### config.mk
export PLATFORM = asap7
export DESIGN_NAME = vec_op_sequencer_flat
export DESIGN_NICKNAME = d
export VERILOG_FILES = /design/src/rtl/vec_op_sequencer_if.sv /design/src/rtl/vec_op_sequencer.sv /design/src/flat_wrapper.sv
export SDC_FILE = /design/constraint.sdc
export NUM_CORES = 2
export LEC_CHECK = 0
export BUFFER_PORTS_ARGS = -buffer_cell BUFx2_ASAP7_75t_R
export CAP_MARGIN = 20
export CORE_UTILIZATION = 39
export CORNER = TC
export DETAILED_ROUTE_END_ITERATION = 7
export PLACE_DENSITY_LB_ADDON = 0.1
export SLEW_MARGIN = 10
export SYNTH_ARGS = -nofsm -noshare
export SYNTH_HDL_FRONTEND = slang
export SYNTH_SLANG_ARGS = --single-unit
### constraint.sdc
# times in ps, capacitances in fF
create_clock -name clk -period 3580 [get_ports clk]
set_input_delay 537 -clock clk [delete_from_list [all_inputs] [get_ports clk]]
set_output_delay 537 -clock clk [all_outputs]
set_load 0.5 [all_outputs]
### src/rtl/vec_op_sequencer_if.sv
// Bus bundle between vec_op_sequencer and the soc_system PIO word / on-chip RAM s2 port.
interface vec_op_sequencer_if #(
  parameter int unsigned DATA_W   = 32,
  parameter int unsigned IDX_W    = 10,
  parameter int unsigned REGION_W = 4
);
  localparam int unsigned ADDR_W = REGION_W + IDX_W;

  logic [31:0]       pio_readdata;
  logic              pio_write;
  logic [31:0]       pio_writedata;
  logic [ADDR_W-1:0] mem_address;
  logic              mem_write;
  logic [DATA_W-1:0] mem_writedata;
  logic [DATA_W-1:0] mem_readdata;

  modport master (
    input  pio_readdata, mem_readdata,
    output pio_write, pio_writedata, mem_address, mem_write, mem_writedata
  );

  modport slave (
    output pio_readdata, mem_readdata,
    input  pio_write, pio_writedata, mem_address, mem_write, mem_writedata
  );
endinterface

### src/rtl/vec_op_sequencer.sv
// Element-wise R[i] = op(A[i], B[i]) sequencer over the shared on-chip RAM, started from the HPS PIO word.
// Define VEC_SEQ_DOT_EN to add the dot_acc accumulator and its final write to R[all-ones index].
module vec_op_sequencer #(
  parameter int unsigned DATA_W   = 32,
  parameter int unsigned IDX_W    = 10,
  parameter int unsigned REGION_W = 4,
  parameter int unsigned A_REGION = 0,
  parameter int unsigned B_REGION = 1,
  parameter int unsigned R_REGION = 2,
  parameter int unsigned RD_LAT   = 1
) (
  input  logic                  clk,
  input  logic                  reset,
  vec_op_sequencer_if.master    bus,
  output logic                  busy
`ifdef VEC_SEQ_DOT_EN
  ,
  output logic [2*DATA_W-1:0]   dot_acc
`endif
);

  localparam int unsigned ADDR_W = REGION_W + IDX_W;
  localparam int unsigned ACC_W  = 2 * DATA_W;
  localparam int unsigned CNT_W  = (RD_LAT > 2) ? $clog2(RD_LAT) : 1;
  localparam logic [31:0] ST_BUSY = 32'd2;
  localparam logic [31:0] ST_DONE = 32'd0;

  typedef enum logic [2:0] {
    S_IDLE, S_RD_A, S_WAIT_A, S_RD_B, S_WAIT_B, S_WR, S_FIN
  } state_t;

  state_t            state_q, state_d;
  logic              start_prev_q;
  logic [1:0]        op_q, op_d;
  logic [IDX_W-1:0]  idx_q, idx_d;
  logic [IDX_W-1:0]  last_q, last_d;
  logic [DATA_W-1:0] op_a_q, op_a_d;
  logic [CNT_W-1:0]  wait_q, wait_d;
  logic              pio_write_q, pio_write_d;
  logic [31:0]       pio_wdata_q, pio_wdata_d;
  logic [ADDR_W-1:0] addr_q, addr_d;
  logic              mem_write_q, mem_write_d;
  logic [DATA_W-1:0] mem_wdata_q, mem_wdata_d;
  logic              busy_q, busy_d;
  logic              start_edge;
  logic [DATA_W-1:0] result;
  logic              pio_unused;

`ifdef VEC_SEQ_DOT_EN
  logic [ACC_W-1:0]  dot_q, dot_d;
  logic              done_pend_q, done_pend_d;
`endif

  assign start_edge = bus.pio_readdata[0] & ~start_prev_q;
  assign pio_unused = ^bus.pio_readdata;

  // Element result from the captured A operand and the B word arriving this cycle
  always_comb begin
    result = op_a_q;
    unique case (op_q)
      2'd0:    result = op_a_q * bus.mem_readdata;
      2'd1:    result = op_a_q + bus.mem_readdata;
      2'd2:    result = op_a_q - bus.mem_readdata;
      default: result = op_a_q;
    endcase
  end

  always_comb begin
    state_d     = state_q;
    op_d        = op_q;
    idx_d       = idx_q;
    last_d      = last_q;
    op_a_d      = op_a_q;
    wait_d      = wait_q;
    pio_write_d = 1'b0;
    pio_wdata_d = pio_wdata_q;
    addr_d      = addr_q;
    mem_write_d = 1'b0;
    mem_wdata_d = mem_wdata_q;
    busy_d      = busy_q;
`ifdef VEC_SEQ_DOT_EN
    dot_d       = dot_q;
    done_pend_d = done_pend_q;
`endif

    unique case (state_q)
      S_IDLE: begin
`ifdef VEC_SEQ_DOT_EN
        // Done word goes out one cycle after the dot write so the two strobes never overlap
        if (done_pend_q) begin
          pio_write_d = 1'b1;
          pio_wdata_d = ST_DONE;
          done_pend_d = 1'b0;
        end else
`endif
        if (start_edge) begin
          op_d        = bus.pio_readdata[2:1];
          // A zero length field wraps to all-ones, i.e. the maximum 2**IDX_W elements
          last_d      = bus.pio_readdata[IDX_W+15:16] - IDX_W'(1);
          idx_d       = '0;
          busy_d      = 1'b1;
          pio_write_d = 1'b1;
          pio_wdata_d = ST_BUSY;
          state_d     = S_RD_A;
`ifdef VEC_SEQ_DOT_EN
          dot_d       = '0;
`endif
        end
      end
      S_RD_A: begin
        addr_d  = {REGION_W'(A_REGION), idx_q};
        wait_d  = CNT_W'(RD_LAT - 2);
        state_d = (RD_LAT > 1) ? S_WAIT_A : S_RD_B;
      end
      S_WAIT_A: begin
        wait_d = wait_q - CNT_W'(1);
        if (wait_q == '0) state_d = S_RD_B;
      end
      S_RD_B: begin
        op_a_d  = bus.mem_readdata;
        addr_d  = {REGION_W'(B_REGION), idx_q};
        wait_d  = CNT_W'(RD_LAT - 2);
        state_d = (RD_LAT > 1) ? S_WAIT_B : S_WR;
      end
      S_WAIT_B: begin
        wait_d = wait_q - CNT_W'(1);
        if (wait_q == '0) state_d = S_WR;
      end
      S_WR: begin
        addr_d      = {REGION_W'(R_REGION), idx_q};
        mem_wdata_d = result;
        mem_write_d = 1'b1;
`ifdef VEC_SEQ_DOT_EN
        dot_d       = dot_q + ACC_W'(op_a_q) * ACC_W'(bus.mem_readdata);
`endif
        if (idx_q == last_q) begin
          busy_d  = 1'b0;
          state_d = S_FIN;
        end else begin
          idx_d   = idx_q + IDX_W'(1);
          state_d = S_RD_A;
        end
      end
      S_FIN: begin
`ifdef VEC_SEQ_DOT_EN
        addr_d      = {REGION_W'(R_REGION), {IDX_W{1'b1}}};
        mem_wdata_d = dot_q[DATA_W-1:0];
        mem_write_d = 1'b1;
        done_pend_d = 1'b1;
`else
        pio_write_d = 1'b1;
        pio_wdata_d = ST_DONE;
`endif
        state_d = S_IDLE;
      end
      default: state_d = S_IDLE;
    endcase
  end

  always_ff @(posedge clk or posedge reset) begin
    if (reset) begin
      state_q      <= S_IDLE;
      start_prev_q <= 1'b0;
      op_q         <= '0;
      idx_q        <= '0;
      last_q       <= '0;
      op_a_q       <= '0;
      wait_q       <= '0;
      pio_write_q  <= 1'b0;
      pio_wdata_q  <= '0;
      addr_q       <= '0;
      mem_write_q  <= 1'b0;
      mem_wdata_q  <= '0;
      busy_q       <= 1'b0;
`ifdef VEC_SEQ_DOT_EN
      dot_q        <= '0;
      done_pend_q  <= 1'b0;
`endif
    end else begin
      state_q      <= state_d;
      start_prev_q <= bus.pio_readdata[0];
      op_q         <= op_d;
      idx_q        <= idx_d;
      last_q       <= last_d;
      op_a_q       <= op_a_d;
      wait_q       <= wait_d;
      pio_write_q  <= pio_write_d;
      pio_wdata_q  <= pio_wdata_d;
      addr_q       <= addr_d;
      mem_write_q  <= mem_write_d;
      mem_wdata_q  <= mem_wdata_d;
      busy_q       <= busy_d;
`ifdef VEC_SEQ_DOT_EN
      dot_q        <= dot_d;
      done_pend_q  <= done_pend_d;
`endif
    end
  end

  assign bus.pio_write     = pio_write_q;
  assign bus.pio_writedata = pio_wdata_q;
  assign bus.mem_address   = addr_q;
  assign bus.mem_write     = mem_write_q;
  assign bus.mem_writedata = mem_wdata_q;
  assign busy              = busy_q;
`ifdef VEC_SEQ_DOT_EN
  assign dot_acc           = dot_q;
`endif

endmodule

### src/flat_wrapper.sv
// flat-port wrapper written by rule: the top's interface ports become plain ports
module vec_op_sequencer_flat 
#(
  parameter int unsigned DATA_W   = 32,
  parameter int unsigned IDX_W    = 10,
  parameter int unsigned REGION_W = 4,
  parameter int unsigned A_REGION = 0,
  parameter int unsigned B_REGION = 1,
  parameter int unsigned R_REGION = 2,
  parameter int unsigned RD_LAT   = 1
)
  (clk, reset, busy, bus_pio_readdata, bus_mem_readdata, bus_pio_write, bus_pio_writedata, bus_mem_address, bus_mem_write, bus_mem_writedata);
  vec_op_sequencer_if #(.DATA_W(DATA_W), .IDX_W(IDX_W), .REGION_W(REGION_W)) bus_i ();
  input  logic clk;
  input  logic reset;
  output logic busy;
  input wire logic [$bits(bus_i.pio_readdata)-1:0] bus_pio_readdata;
  input wire logic [$bits(bus_i.mem_readdata)-1:0] bus_mem_readdata;
  output wire logic [$bits(bus_i.pio_write)-1:0] bus_pio_write;
  output wire logic [$bits(bus_i.pio_writedata)-1:0] bus_pio_writedata;
  output wire logic [$bits(bus_i.mem_address)-1:0] bus_mem_address;
  output wire logic [$bits(bus_i.mem_write)-1:0] bus_mem_write;
  output wire logic [$bits(bus_i.mem_writedata)-1:0] bus_mem_writedata;
  assign bus_i.pio_readdata = bus_pio_readdata;
  assign bus_i.mem_readdata = bus_mem_readdata;
  assign bus_pio_write = bus_i.pio_write;
  assign bus_pio_writedata = bus_i.pio_writedata;
  assign bus_mem_address = bus_i.mem_address;
  assign bus_mem_write = bus_i.mem_write;
  assign bus_mem_writedata = bus_i.mem_writedata;
  vec_op_sequencer #(.DATA_W(DATA_W), .IDX_W(IDX_W), .REGION_W(REGION_W), .A_REGION(A_REGION), .B_REGION(B_REGION), .R_REGION(R_REGION), .RD_LAT(RD_LAT)) u_core (.clk(clk), .reset(reset), .bus(bus_i), .busy(busy));
endmodule
==> impl_metrics.yaml <==
floorplan:
  core_area_um2: 903.1
  dieHeight_um: 32.21
  row_count: 111
  start_util_pct: 39.40
  die-area_um2: 1037
  ioPinCount: 147
  chipWidth_um: 32.21
logic_synthesis:
  syn_inst: 3175
  syn_area_um2: 355.8
  synth_area_per_cell_um2: 0.1121
  synth_seq_cells: 107
  synthFlopType: "DFFASRHQNx1"
  yosysTopAreaCellShare_pct: 22.89
  yosysUniqueCellTypes: 45
  synthTopCellsByArea: "FAx1, AND2x2, DFFASRHQNx1"
  yosysWarningCount: 1
  synthArstFlopShare_pct: 100.0
  yosys.area.top_type: "FAx1"
  ys_seq_area_share_pct: 11.40
worst_setup_path:
  required_ps: 3621
  cp_data_arrival_time_ps: 1595
  cpMostUsedCell: "FAx1"
  cp_top_family: "adder cells"
  end_kind: "flip-flop"
  crit_type: "in2reg"
  cp_max_fo: 39
  path_buf_inv: 6
  cpPeakStageDelay_ps: 120
  worst_setup_path_start_kind: "input port"
  cpMaxStageDelayCell: "FAx1"
clocking:
  clockBufferDepth: 2
  ctsHoldBuffers: 0
  cts_resized: 0
  clk_latency_ps: 61
  clk_pin_slew_ps: 23
  postCtsSetupBuffers: 0
  cts_tree: "built"
  cts_buffers: 9
  root_buffer: "BUFx8"
  cts_max_level: 3
  cts_sinks: 107
finish:
  antenna_cells: 0
  syn_to_final_growth_pct: 3.438
  layout_commonest_cell: "INVx1"
  drive_above_1_share_pct: 40.34
  layout.nets: 3715
  mostFrequentLayoutCells: "INVx1, AND2x2, FAx1"
grt:
  grt_pass1_wl_mm: 13.96
  grtUsageTotal_pct: 10.82
  grt-ovfl-total: 0
  grt_max_degree: 63
  grt_pass1_vias: 24170
hold_path:
  hold_path_class: "reg2reg"
routing:
  avgRoutedWirePerCell_um: 2.607
  via_per_inst: 7.226
  drt_iter0_markers: 521
  drt-total-wl_mm: 9.212
  drtPass1Iterations: 4
  antenna_left: 0
  drcViolationCount: 0
  vias: 25530
timing:
  worst-slew-pin-transition_ps: 240.1
  slew_headroom_pct: 24.97
  worst_clock_skew_ps: 5.322
  rsz0062_at_grt: "false"
  setup_viol_count_final: 0
  drv_slew: 0
  min_period_over_period_pct: 43.42
  max_freq_ghz: 0.6433
  period_minus_slack_ps: 1554
  hold_viol: 0
  fin_tns_setup_ps: 0
placed_design:
  place.port_buffers: 94
  gp_congestion: 0.5846
  place_hpwl_mm: 7.031
outcome:
  status: "finished, final reports clean"
run:
  cap_violations: 0
-- final timing paths --
path | start | to | slack [ps] | cells after the start
worst min-delay path | u_core.bus.mem_writedata[8]$_DFFE_PP0P_ | u_core.bus.mem_writedata[8]$_DFFE_PP0P_ | 57 | 1
worst min register to register | u_core.bus.mem_writedata[8]$_DFFE_PP0P_ | u_core.bus.mem_writedata[8]$_DFFE_PP0P_ | 57 | 1
worst max register to register | u_core.op_a_q[1]$_DFFE_PP0P_ | u_core.bus.mem_writedata[31]$_DFFE_PP0P_ | 2392 | 27
min in group asynchronous | reset | u_core.bus.mem_write$_DFF_PP0_ | 504 | 2
worst max-delay path | bus_mem_readdata[2] | u_core.bus.mem_writedata[31]$_DFFE_PP0P_ | 2026 | 28
max in group asynchronous | reset | u_core.idx_q[9]$_DFFE_PP0P_ | 2912 | 3
-- synth_stat cells (all sizes together), types with 28 or more instances --
master,number
FA,399
OR2,87
AND3,53
BUF,195
NOR2,71
XNOR2,206
OR3,61
AO21,83
MAJ,46
OA211,38
DFFASRHQN,107
INV,764
AOI21,38
OA21,132
XOR2,92
OAI21,28
NAND2,115
AND2,535
-- logic make-up (layout without fill, tap and decap cells) --
family / Yosys count / in the layout / synth area share, %
simple gates: 959 / 959 / 23.89
buf+inv: 959 / 901 / 13.43
fa+ha+maj: 445 / 445 / 24.59
compound gates: 405 / 405 / 13.23
xor+xnor: 298 / 298 / 13.44
flops: 107 / 107 / 11.40
other cells: 2 / 140 / 0.02459
-- layout make-up --
cell class,count,area [µm²]
tie cells,140,6.124
clock inverters,7,1.575
fillers,4938,535.0
multi-input cells,2107,267.4
repair buffers,121,9.273
inverters,764,33.46
clock buffers,9,1.575
flip-flops and latches,107,40.56
well taps,278,8.106
-- worst register-to-register path, stage by stage (launching register included) --
cell and delay [ps]:
DFFASRHQNx1 58, BUFx3 37, INVx1 90, BUFx3 67, AND2x2 34, FAx1 78
OR3x1 51, NOR2x1 20, FAx1 61, OR3x1 39, INVx1 18, NOR2x1 19
XNOR2x2 34, FAx1 40, INVx1 19, FAx1 120, XNOR2x2 51, OR3x1 33
OA33x2 37, OA21x2 27, AOI21x1 27, AOI21x1 15, AO221x1 43, OA211x2 43
OA21x2 30, XNOR2x2 31, AO221x1 27, OA21x2 23
-- state kept, by name, indices dropped and copies added (netlist names) --
register	flops
u_core.bus.mem_address	12
u_core.bus.mem_write	1
u_core.bus.mem_writedata	32
u_core.bus.pio_write	1
u_core.bus.pio_writedata	1
u_core.busy	1
u_core.idx_q	10
u_core.last_q	10
u_core.op_a_q	32
u_core.op_q	2
u_core.start_prev_q	1
u_core.state_q	3
u_core.wait_q	1
-- through the flow --
stage          cells  util (%)  instance area (µm²)  hold WS, ps  setup slack [ps]
4_1_cts         3533     40.76                368.1        57.95              2026
3_5_place_dp    3517     40.41                364.9        58.58              1962
3_3_place_gp    3517     40.41                364.9        56.99              1969
5_1_grt         3533     40.76                368.1        58.64              1986
2_1_floorplan   3313         -                361.9        55.08              2033
6_report        3533     40.76                368.1        57.09              2026
-- routing by layer --
layer	vias to the layer above	routed length [µm]	GRT usage [%]	part of all wire, %
M1	8608	-	-	-
M2	15390	3747	27.37	41
M3	1420	4517	22.00	49
M4	112	809	1.814	8.8
M5	2	137	1.357	1.5
M6	0	0	0	0
M7	-	0	0	0
Power is not shown: default switching activity piles up to over one toggle a cycle in this logic, so the estimate is an artifact.
